File: src/rtl/ibex_pkg.sv
// Shared types for the iterative multiply/divide unit.
// Operation and FSM encodings live here so the EX stage and the unit agree.
package ibex_pkg;

    // RV32M operation classes handled by the multdiv unit
    typedef enum logic [1:0] {
        MD_OP_MULL = 2'd0,
        MD_OP_MULH = 2'd1,
        MD_OP_DIV  = 2'd2,
        MD_OP_REM  = 2'd3
    } md_op_e;

    // Sequencer states, walked strictly in declaration order for a full operation
    typedef enum logic [2:0] {
        IDLE   = 3'd0,
        ABS_A  = 3'd1,
        ABS_B  = 3'd2,
        COMP   = 3'd3,
        NEG_LO = 3'd4,
        NEG_HI = 3'd5,
        FINISH = 3'd6
    } md_state_e;

    // Iteration counter start value: one COMP cycle per operand bit
    localparam logic [4:0] MD_LAST_ITER = 5'd31;

endpackage

File: src/rtl/ibex_multdiv_iter.sv
// Iterative 32-bit RV32M multiplier/divider. It owns no adder: every add,
// subtract and negate is issued to the ALU shared adder through the 33-bit
// operand ports ({X,1} and {Y,cin}) and the result returns on alu_adder_ext_i.
// Signed operations run on magnitudes, then the low and high result words are
// conditionally negated, giving a fixed 37-cycle latency.
module ibex_multdiv_iter
    import ibex_pkg::*;
#(
    parameter int DataWidth = 32
) (
    input  logic                 clk_i,
    input  logic                 rst_i,
    input  logic                 mult_en_i,
    input  logic                 div_en_i,
    input  logic [1:0]           operator_i,
    input  logic [1:0]           signed_mode_i,
    input  logic [DataWidth-1:0] op_a_i,
    input  logic [DataWidth-1:0] op_b_i,
    input  logic [DataWidth+1:0] alu_adder_ext_i,
    output logic [DataWidth:0]   alu_operand_a_o,
    output logic [DataWidth:0]   alu_operand_b_o,
    output logic                 multdiv_sel_o,
    output logic                 valid_o,
    output logic [DataWidth-1:0] multdiv_result_o
);

    md_state_e            r_state;
    md_op_e               r_operator;
    logic [4:0]           r_counter;
    logic [DataWidth-1:0] r_opA;      // multiplicand, or dividend shifting out MSB-first
    logic [DataWidth-1:0] r_opB;      // multiplier shifting out LSB-first, or divisor
    logic [DataWidth-1:0] r_accHi;    // product high word, or partial remainder
    logic [DataWidth-1:0] r_accLo;    // product low word, or quotient
    logic                 r_signA;
    logic                 r_signB;
    logic                 r_divZero;
    logic                 r_carry;    // carry out of the low-word negation

    md_state_e            w_nextState;
    logic                 w_en;
    logic                 w_isMul;
    logic [DataWidth-1:0] w_sum;
    logic                 w_carryOut;
    logic [DataWidth-1:0] w_trial;
    logic                 w_divSuccess;
    logic                 w_negLo;
    logic                 w_negHi;
    logic                 w_unusedAdderLsb;

    assign w_en             = mult_en_i | div_en_i;
    assign w_isMul          = (r_operator == MD_OP_MULL) || (r_operator == MD_OP_MULH);
    assign w_sum            = alu_adder_ext_i[DataWidth:1];
    assign w_carryOut       = alu_adder_ext_i[DataWidth+1];
    assign w_unusedAdderLsb = alu_adder_ext_i[0];
    assign w_trial          = {r_accHi[DataWidth-2:0], r_opA[DataWidth-1]};
    assign w_divSuccess     = r_accHi[DataWidth-1] | w_carryOut;
    assign w_negLo          = w_isMul ? (r_signA ^ r_signB) : ((r_signA ^ r_signB) & ~r_divZero);
    assign w_negHi          = w_isMul ? (r_signA ^ r_signB) : r_signA;

    // Next-state selection and the adder operands requested in each state
    always_comb begin
        w_nextState     = r_state;
        alu_operand_a_o = '0;
        alu_operand_b_o = '0;
        multdiv_sel_o   = 1'b0;
        case (r_state)
            IDLE: begin
                if (w_en) w_nextState = ABS_A;
            end
            ABS_A: begin
                multdiv_sel_o   = 1'b1;
                alu_operand_a_o = {{DataWidth{1'b0}}, 1'b1};
                alu_operand_b_o = r_signA ? {~r_opA, 1'b1} : {r_opA, 1'b0};
                w_nextState     = ABS_B;
            end
            ABS_B: begin
                multdiv_sel_o   = 1'b1;
                alu_operand_a_o = {{DataWidth{1'b0}}, 1'b1};
                alu_operand_b_o = r_signB ? {~r_opB, 1'b1} : {r_opB, 1'b0};
                w_nextState     = COMP;
            end
            COMP: begin
                multdiv_sel_o = 1'b1;
                if (w_isMul) begin
                    alu_operand_a_o = {r_accHi, 1'b1};
                    alu_operand_b_o = {(r_opB[0] ? r_opA : {DataWidth{1'b0}}), 1'b0};
                end else begin
                    alu_operand_a_o = {w_trial, 1'b1};
                    alu_operand_b_o = {~r_opB, 1'b1};
                end
                if (r_counter == 5'd0) w_nextState = NEG_LO;
            end
            NEG_LO: begin
                multdiv_sel_o   = 1'b1;
                alu_operand_a_o = {{DataWidth{1'b0}}, 1'b1};
                alu_operand_b_o = w_negLo ? {~r_accLo, 1'b1} : {r_accLo, 1'b0};
                w_nextState     = NEG_HI;
            end
            NEG_HI: begin
                multdiv_sel_o   = 1'b1;
                alu_operand_a_o = {{DataWidth{1'b0}}, 1'b1};
                if (w_isMul) begin
                    alu_operand_b_o = w_negHi ? {~r_accHi, r_carry} : {r_accHi, 1'b0};
                end else begin
                    alu_operand_b_o = w_negHi ? {~r_accHi, 1'b1} : {r_accHi, 1'b0};
                end
                w_nextState = FINISH;
            end
            FINISH: begin
                w_nextState = IDLE;
            end
            default: begin
                w_nextState = IDLE;
            end
        endcase
        if ((r_state != IDLE) && !w_en) w_nextState = IDLE;
    end

    // Result strobe and word selection: MULL/DIV read the low word, MULH/REM the high word
    always_comb begin
        valid_o          = 1'b0;
        multdiv_result_o = '0;
        if (r_state == FINISH) begin
            valid_o          = 1'b1;
            multdiv_result_o = r_operator[0] ? r_accHi : r_accLo;
        end
    end

    // State register plus the datapath registers, each updated from the adder result
    always_ff @(posedge clk_i) begin
        if (rst_i) begin
            r_state    <= IDLE;
            r_operator <= MD_OP_MULL;
            r_counter  <= '0;
            r_opA      <= '0;
            r_opB      <= '0;
            r_accHi    <= '0;
            r_accLo    <= '0;
            r_signA    <= 1'b0;
            r_signB    <= 1'b0;
            r_divZero  <= 1'b0;
            r_carry    <= 1'b0;
        end else begin
            r_state <= w_nextState;
            case (r_state)
                IDLE: begin
                    if (w_en) begin
                        r_operator <= md_op_e'(operator_i);
                        r_opA      <= op_a_i;
                        r_opB      <= op_b_i;
                        r_signA    <= signed_mode_i[0] & op_a_i[DataWidth-1];
                        r_signB    <= signed_mode_i[1] & op_b_i[DataWidth-1];
                        r_divZero  <= (op_b_i == '0);
                        r_accHi    <= '0;
                        r_accLo    <= '0;
                        r_carry    <= 1'b0;
                    end
                end
                ABS_A: begin
                    r_opA <= w_sum;
                end
                ABS_B: begin
                    r_opB     <= w_sum;
                    r_counter <= MD_LAST_ITER;
                end
                COMP: begin
                    if (r_counter != 5'd0) r_counter <= r_counter - 5'd1;
                    if (w_isMul) begin
                        {r_accHi, r_accLo} <= {w_carryOut, w_sum, r_accLo[DataWidth-1:1]};
                        r_opB              <= {1'b0, r_opB[DataWidth-1:1]};
                    end else begin
                        r_accHi <= w_divSuccess ? w_sum : w_trial;
                        r_accLo <= {r_accLo[DataWidth-2:0], w_divSuccess};
                        r_opA   <= {r_opA[DataWidth-2:0], 1'b0};
                    end
                end
                NEG_LO: begin
                    r_accLo <= w_sum;
                    r_carry <= w_carryOut;
                end
                NEG_HI: begin
                    r_accHi <= w_sum;
                end
                default: begin
                end
            endcase
        end
    end

endmodule

File: config.mk
export PLATFORM = ihp-sg13g2
export DESIGN_NAME = ibex_multdiv_iter
export DESIGN_NICKNAME = d
export VERILOG_FILES = /design/src/rtl/ibex_pkg.sv /design/src/rtl/ibex_multdiv_iter.sv
export SDC_FILE = /design/constraint.sdc
export NUM_CORES = 1
export LEC_CHECK = 0
export BUFFER_PORTS_ARGS = -buffer_cell sg13g2_buf_2
export CORE_MARGIN = 20
export CORE_UTILIZATION = 56
export DETAILED_ROUTE_END_ITERATION = 6
export GPL_ROUTABILITY_DRIVEN = 0
export GPL_TIMING_DRIVEN = 0
export PLACE_DENSITY = 0.86
export SYNTH_ARGS = -nofsm -noshare
export SYNTH_HDL_FRONTEND = slang
export SYNTH_SLANG_ARGS = --single-unit
File: constraint.sdc
create_clock -name clk_i -period 1.7 [get_ports clk_i]
set_input_delay 0.085 -clock clk_i [delete_from_list [all_inputs] [get_ports clk_i]]
set_output_delay 0.085 -clock clk_i [all_outputs]
set_load 0.03 [all_outputs]
==> reports/metrics.yaml, run 1 <==
outcome: "finished with violations"
violations: "fanout limit, setup timing"
grt_max_degree: 17
crit_fanout: 8
relSlewSlack_pct: 88.3
max_freq_mhz: 508
num_io_pins: 206
tapcell.inserted: 0
die_w_um: 243
die_area_sq_mm: 0.0589
postSynthCellCount: 1790
cp-end-kind: "output port"
powerDensity_mw_per_mm2: 403
synth-seq-cells: 142
max_stage_delay_ns: 0.25
core_sq_mm: 0.0397
cp.arrival_ns: 1.88
yosysSeqAreaShare_pct: 30.2
maxCapViolations: 0
synth_cell_types: 35
worstSetupStartpointType: "register"
num_antenna_cells: 0
fillCellCount: 1445
hold_class: "in2reg"
synth_top_area_share_pct: 30.2
grt_use_total_pct: 18.3
crit_slowest_cell: "a22oi_1"
vias: 17175
multiInputGateArea_sq_mm: 0.0131
layout-drive-gt1-share_pct: 23.0
numCtsBuffers: 49
cts_max_level: 5
synth_area_sq_mm: 0.0230
synthTopCellsByArea: "dfrbpq_1, a21oi_1, nor2_1"
nets: 2513
worst_pin_slew_ns: 0.293
skew_ns: 0.0282
start_util_pct: 57.9
final_antenna_net_count: 0
drv_fanout: 1
drtPass1Iterations: 7
grt_pass1_wl_um: 121000
die_h_um: 243
worstSetupPathType: "reg2out"
wl_per_cell_um: 36.5
seq_area_sq_mm: 0.00697
fin_crit_sh_pct: 116
post-route-min-period_ns: 1.97
clockBufferDepth: 3
drt_iter0_drc: 2324
num_rows: 52
peakVddDrop_uv: 10200
syn2layout_area_growth_pct: 39.5
layout_commonest_cell: "a21oi_1"
avgSynthCellArea_sq_um: 12.9
avgViaCountPerCell: 7.10
worstPathRequired_ns: 1.62
io_buffers: 171
final-setup-viol-count: 116
antenna_found_initial: 0
synth_top_cell_by_area: "dfrbpq_1"
drc: 0
finalSetupTns_ns: -11.05
holdWs_ns: 0.0191
critical_path_buf_inv_count: 6
clock_sinks: 142
clk_pin_slew_ns: 0.04
drv_slew: 0
ys_warn_count: 1
clock_latency_ns: 0.39
hpwl_um: 60300
hold_viol_final: 0
rrSetupSlack_ns: -0.14
leakagePower_nw: 824
pre_cts_ws_ns: -0.541
cts-root-buf: "buf_8"
worst_slack_ns: -0.270
critPathTopFamily: "buffers and inverters"
grt_pass1_vias: 15332
layout_common_cells: "a21oi_1, buf_1, nor2_1"
cts_tree: "built"
crit_chain: "buf_8 > nor2b_2 > xnor2_1 > buf_8 > buf_16 > buf_16 > buf_1 > xnor2_1 > a22oi_1 > nand3_1 > buf_2"
grt_overflow_total: 0
rsz0062_at_grt: "true"
finalWirelength_um: 88300
-- worst min-delay path, stage by stage --
cell and delay [ns]:
buf_2 0.06, nor2_1 0.07, a21oi_1 0.05, nand2_1 0.04, a21oi_1 0.05
-- Yosys cell counts --
cell type  count
dfrbpq_1     142
nand2b_1       7
and2_1        67
and3_1         2
nand2_1      175
o21ai_1       46
or2_1          3
nor2b_1       72
or4_1          1
a221oi_1      61
tiehi          1
mux2_1        36
nor2_2         4
xor2_1         1
nand3_1       33
a21oi_1      295
a22oi_1      101
inv_2          1
nor2_1       263
nor2b_2        4
a21oi_2       30
nor3_1        30
nor4_1         7
buf_16         3
buf_4         33
inv_1         37
nor3_2        10
a21o_1         1
buf_1        150
nand3b_1       6
nand2_2        3
buf_8         32
xnor2_1       70
nand4_1        3
buf_2         60
-- per-stage QoR --
step,cells,cell area (sq um),utilization [%],power (mW)
after floorplan,1931,24000,-,7.10
after global placement,2102,25600,64.4,7.74
after detailed placement,2255,26700,67.2,8.00
after CTS,2398,31200,78.4,12.4
after global routing,2419,32100,80.8,13.2
final,2419,32100,80.8,12.9
-- registers in the layout (all words and copies together), names as in the netlist, 2 cells and up --
register,count
r_accHi,32
r_accLo,32
r_counter,5
r_opA,32
r_opB,32
r_operator,2
r_state,3
-- final timing paths --
| kind | from | endpoint | cells past startpoint |
|---|---|---|---|
| max | r_operator[1] | alu_operand_b_o[16] | 11 |
| min | op_a_i[13] | r_opA[13] | 5 |
| max reg2reg | r_state[1] | r_accLo[27] | 13 |
| min reg2reg | r_opA[26] | r_opA[26] | 2 |
-- metal layers --
layer | global-route usage [%] | wire length [um] | vias to the layer above
Metal1 | - | - | 7256
Metal2 | 45.6 | 36000 | 7803
Metal3 | 26.5 | 34800 | 2003
Metal4 | 3.51 | 16400 | 113
Metal5 | 0.236 | 1140 | -
-- timing repair --
| item | in CTS | in global routing |
|---|---|---|
| cloned | 0 | 0 |
| setup buffers | 34 | 21 |
| pin swaps | 92 | 40 |
| hold buffers | 54 | 4 |
| hold endpoints to repair | 51 | 4 |
| endpoints found under the setup margin | 151 | 112 |
| gates resized for setup | 273 | 137 |
-- area by class of cell --
cell class / instances / share of cell area (%)
tie: 142 / 3.21
multi-input combinational: 1331 / 40.7
sequential: 142 / 21.7
buffer: 269 / 10.6
inverter: 38 / 0.656
clock buffer: 49 / 4.69
clock inverter: 14 / 0.238
timing repair buffer: 434 / 18.1
-- where the power goes --
part	switching, mW	internal, mW
Clock	1.37	2.82
Combinational	2.07	1.50
Sequential	0.162	5.00
-- cells by family after synthesis --
family | synth area share, %
and+or+nand+nor | 24.4
other | 0.0316
xor gates and xnor gates | 4.48
muxes | 2.84
buffers and inverters | 14.0
AOI/OAI and AO/OA | 24.0
DFF | 30.2
Power figures use the tool's default switching activity.
==> inputs of run 2 (changes only) <==
--- a/config.mk
+++ b/config.mk
@@ -6,7 +6,6 @@
 export NUM_CORES = 1
 export LEC_CHECK = 0
 export BUFFER_PORTS_ARGS = -buffer_cell sg13g2_buf_2
-export CORE_MARGIN = 20
 export CORE_UTILIZATION = 56
 export DETAILED_ROUTE_END_ITERATION = 6
 export GPL_ROUTABILITY_DRIVEN = 0
==> run 2 against run 1 <==
Compared with the run above: the run still ends with fanout limit, setup timing unresolved; global-route usage increased by 0.46 points; total power rose by 0.24%; die area shrank 4.1%; worst hold slack improved by 0.0036 ns; routed wire length up 3.1%; largest power group unchanged.
==> reports/metrics.yaml, run 2 (synthesized netlist as in run 1, its figures left out) <==
crit_slowest_cell: "a22oi_1"
num_io_pins: 206
fillCellCount: 1471
core_sq_mm: 0.0405
grt_overflow_total: 0
layout_commonest_cell: "a21oi_1"
r2r-start: "r_state[1]"
grt_pass1_wl_um: 122000
avgViaCountPerCell: 7.26
final_antenna_net_count: 0
nets: 2533
max_stage_delay_ns: 0.22
violations: "fanout limit, setup timing"
multiInputGateArea_sq_mm: 0.0130
powerDensity_mw_per_mm2: 401
hold_viol_final: 0
drtPass1Iterations: 5
grt_use_total_pct: 18.8
vias: 17703
fin_area_sq_mm: 0.0323
power_mw: 13.0
min_from: "op_b_i[25]"
worstPathRequired_ns: 1.62
max_freq_mhz: 523
layout_common_cells: "a21oi_1, buf_1, nor2_1"
rsz0062_at_grt: "true"
antenna_found_initial: 0
critical_path_buf_inv_count: 6
cts_max_level: 5
numCtsBuffers: 49
holdWs_ns: 0.0227
cp-end-kind: "output port"
clock_latency_ns: 0.38
skew_ns: 0.00969
drc: 0
crit_fanout: 6
hpwl_um: 60200
seq_area_sq_mm: 0.00697
cts_tree: "built"
worstSetupStartpointType: "register"
num_antenna_cells: 0
cts-root-buf: "buf_8"
post-route-min-period_ns: 1.91
dpl_cell_area_sq_mm: 0.0267
cp.arrival_ns: 1.83
critPathTopFamily: "buffers and inverters"
worst_slack_ns: -0.212
drt_iter0_drc: 2587
fin_crit_sh_pct: 112
clk_pin_slew_ns: 0.03
drv_fanout: 1
io_buffers: 171
finalWirelength_um: 91000
relSlewSlack_pct: 85.3
worst_pin_slew_ns: 0.369
tapcell.inserted: 0
worstSetupPathType: "reg2out"
num_rows: 53
maxCapViolations: 0
syn2layout_area_growth_pct: 40.4
hold_class: "in2reg"
final-setup-viol-count: 91
crit_chain: "buf_8 > buf_16 > a21o_1 > buf_8 > buf_16 > buf_1 > xnor2_1 > a22oi_1 > nand3_1 > buf_2"
drv_slew: 0
die_area_sq_mm: 0.0565
layout-drive-gt1-share_pct: 22.5
clock_sinks: 142
peakVddDrop_uv: 10700
die_w_um: 238
leakagePower_nw: 866
outcome: "finished with violations"
start_util_pct: 56.8
critPathLaunch: "r_operator[1]"
clockBufferDepth: 3
grt_pass1_vias: 15517
die_h_um: 238
finalSetupTns_ns: -8.26
wl_per_cell_um: 37.3
grt_max_degree: 17
[run 2: power breakdown]
group          total (mW)  internal [mW]  switching (mW)
clock network        4.17           2.82            1.35
logic                3.62           1.50            2.11
registers            5.17           5.00           0.169
[run 2: metal layers]
| metal | GRT usage, % | vias to the layer above | routed length (um) |
|---|---|---|---|
| Metal5 | 0.206 | - | 852 |
| Metal3 | 27.4 | 2241 | 35600 |
| Metal2 | 46.2 | 8014 | 36300 |
| Metal1 | - | 7297 | - |
| Metal4 | 3.83 | 151 | 18300 |
[run 2: worst reg2reg max path: cells and delay by family, from the launching register on]
| family | cells | stage delay, ns |
|---|---|---|
| buf+inv | 6 | 0.79 |
| simple gates | 3 | 0.39 |
| compound gates | 1 | 0.32 |
| flops | 1 | 0.22 |
[run 2: timing repair]
| action | in CTS | in global routing |
|---|---|---|
| endpoints found under the setup margin | 157 | 129 |
| cloned | 0 | 0 |
| gates resized for setup | 291 | 107 |
| hold endpoints to repair | 53 | 2 |
| setup buffers | 34 | 44 |
| pin swaps | 100 | 36 |
| hold buffers | 56 | 2 |
[run 2: through the flow]
stage | instances | utilization (%) | setup WS [ns]
floorplan | 1931 | - | 0.517
global placement | 2102 | 63.2 | 0.228
detailed placement | 2255 | 65.9 | -0.567
CTS | 2400 | 77.3 | -0.139
global route | 2439 | 79.8 | -0.278
finish | 2439 | 79.8 | -0.212
[run 2: final timing paths]
check,to,slack [ns],cells past startpoint
max reg2reg,r_accHi[31],-0.16,10
min reg2reg,r_opA[24],0.33,2
min,r_opB[25],0.02,5
max,alu_operand_b_o[20],-0.21,10
[run 2: cell type report]
class	instances	share of cell area, %
flip-flops and latches	142	21.6
plain buffers	270	10.6
multi-input cells	1331	40.3
repair buffers	453	18.7
clock buffers	49	4.66
inverters	38	0.725
tie cells	142	3.19
clock inverters	14	0.236
==> inputs of run 3 (changes only) <==
--- a/config.mk
+++ b/config.mk
@@ -6,11 +6,11 @@
 export NUM_CORES = 1
 export LEC_CHECK = 0
 export BUFFER_PORTS_ARGS = -buffer_cell sg13g2_buf_2
-export CORE_UTILIZATION = 56
+export CORE_UTILIZATION = 35
 export DETAILED_ROUTE_END_ITERATION = 6
 export GPL_ROUTABILITY_DRIVEN = 0
 export GPL_TIMING_DRIVEN = 0
-export PLACE_DENSITY = 0.86
+export PLACE_DENSITY = 0.6
 export SYNTH_ARGS = -nofsm -noshare
 export SYNTH_HDL_FRONTEND = slang
 export SYNTH_SLANG_ARGS = --single-unit
==> run 3 against run 2 <==
Compared with the run above: the run still ends with fanout limit, setup timing unresolved; via count is 14% lower; clock power is essentially flat; count of clock-buffer cells in the layout stayed put; global-route usage is 6.4 points lower; sequential share of layout area is 0.13 points higher; register-to-register slack gained 0.25 ns; routed wire length decreased by 9.7%; sequential cell count did not move; sequential power hardly changed; first-iteration DRC count fell by 53%; critical path type unchanged; critical endpoint is now alu_operand_b_o[15].
==> reports/metrics.yaml, run 3 (synthesized netlist as in run 1, its figures left out) <==
vias: 15144
max_freq_mhz: 503
worst_pin_slew_ns: 0.382
clock_latency_ns: 0.37
cp.arrival_ns: 1.90
hpwl_um: 66400
peakVddDrop_uv: 9470
num_io_pins: 206
num_antenna_cells: 0
layout-drive-gt1-share_pct: 22.0
postLayoutCoreUtil_pct: 49.5
grt_use_total_pct: 12.4
final-setup-viol-count: 33
worst_slack_ns: -0.288
wl_per_cell_um: 33.8
tapcell.inserted: 0
fillCellCount: 3881
drv_fanout: 1
relSlewSlack_pct: 84.8
dpl_cell_area_sq_mm: 0.0267
clockBufferDepth: 3
hold_viol_final: 0
die_h_um: 291
nets: 2525
skew_ns: 0.00569
rrSetupSlack_ns: 0.09
rsz0062_at_grt: "true"
pre_cts_ws_ns: -0.617
avgViaCountPerCell: 6.23
maxCapViolations: 0
cts-root-buf: "buf_8"
cts_tree: "built"
antenna_found_initial: 0
leakagePower_nw: 2300
grt_overflow_total: 0
clk_pin_slew_ns: 0.03
violations: "fanout limit, setup timing"
drtPass1Iterations: 5
worstPathRequired_ns: 1.62
syn2layout_area_growth_pct: 39.6
layout_commonest_cell: "a21oi_1"
crit_slowest_cell: "a22oi_1"
num_rows: 67
die_w_um: 291
cts_max_level: 5
fin_area_sq_mm: 0.0321
worstSetupPathType: "reg2out"
numCtsBuffers: 49
power_mw: 12.7
grt_max_degree: 17
outcome: "finished with violations"
hold_class: "in2reg"
start_util_pct: 35.5
drc: 0
layout_common_cells: "a21oi_1, buf_1, nor2_1"
io_buffers: 171
finalWirelength_um: 82200
die_area_sq_mm: 0.0849
crit_chain: "buf_16 > xnor2_1 > a21o_1 > buf_8 > buf_16 > buf_16 > buf_1 > xnor2_1 > a22oi_1 > nand3_1 > buf_2"
powerDensity_mw_per_mm2: 396
grt_pass1_wl_um: 118000
clock_sinks: 142
grt_pass1_vias: 14742
max_stage_delay_ns: 0.23
cp-end-kind: "output port"
path_common_cell: "buf_16"
finalSetupTns_ns: -5.70
final_antenna_net_count: 0
drv_slew: 0
fin_crit_sh_pct: 117
drt_iter0_drc: 1226
crit_fanout: 8
post-route-min-period_ns: 1.99
core_sq_mm: 0.0648
worstSetupStartpointType: "register"
-- run 3: cell count changes in the layout (fill, tap and decap cells not counted), sizes merged --
| cell | delta |
|---|---|
| buf | -13 |
| dlygate4sd3 | +5 |
-- run 3: final timing paths --
kind              startpoint             endpoint  depth (start not counted)
setup / recovery     r_signB  alu_operand_b_o[15]                         11
hold / removal     op_a_i[0]             r_opA[0]                          4
setup reg to reg  r_state[1]           r_accLo[3]                         11
hold reg to reg    r_divZero            r_divZero                          2
-- run 3: area by class of cell --
cell class	instances	area (sq um)	area share [%]
Inverter	38	223	0.695
Tie cell	142	1030	3.21
Sequential cell	142	6970	21.7
Buffer	269	3370	10.5
Clock buffer	49	1500	4.69
Timing Repair Buffer	446	5940	18.5
Multi-Input combinational cell	1331	13000	40.5
Clock inverter	14	76.2	0.237
-- run 3: what timing repair did --
item | 4_1_cts | 5_1_grt
endpoints found under the hold margin | 59 | 1
hold buffers | 62 | 1
endpoints found under the setup margin | 184 | 138
pin swaps | 101 | 31
gates resized for setup | 303 | 75
gates cloned | 0 | 0
setup buffers | 43 | 20
-- run 3: worst max-delay path: cells and delay by family, from the launching register on --
kind	cells	cell delay [ns]
AOI/OAI and AO/OA	2	0.38
xor gates and xnor gates	2	0.17
buffers and inverters	6	0.56
DFF	1	0.20
and+or+nand+nor	1	0.21
-- run 3: per-layer routing --
layer   global-route usage [%]  wire [um]  vias to the layer above
Metal3                    20.0      37000                      709
Metal4                   0.852       5650                       12
Metal1                       -          -                     7292
Metal2                    29.9      39400                     7131
Metal5                       0         94                        -
-- run 3: stage by stage --
stage / hold WS (ns) / cells
global route: 0.000704 / 2431
finish: 0.0191 / 2431
floorplan: 0.191 / 1931
global placement: 0.279 / 2102
CTS: 0.000460 / 2417
detailed placement: 0.278 / 2255
-- run 3: power by group --
group          total (mW)  switching [mW]  internal [mW]
clock                4.19            1.37           2.82
sequential           5.14           0.141           5.00
combinational        3.39            1.90           1.49
total                12.7            3.41           9.30
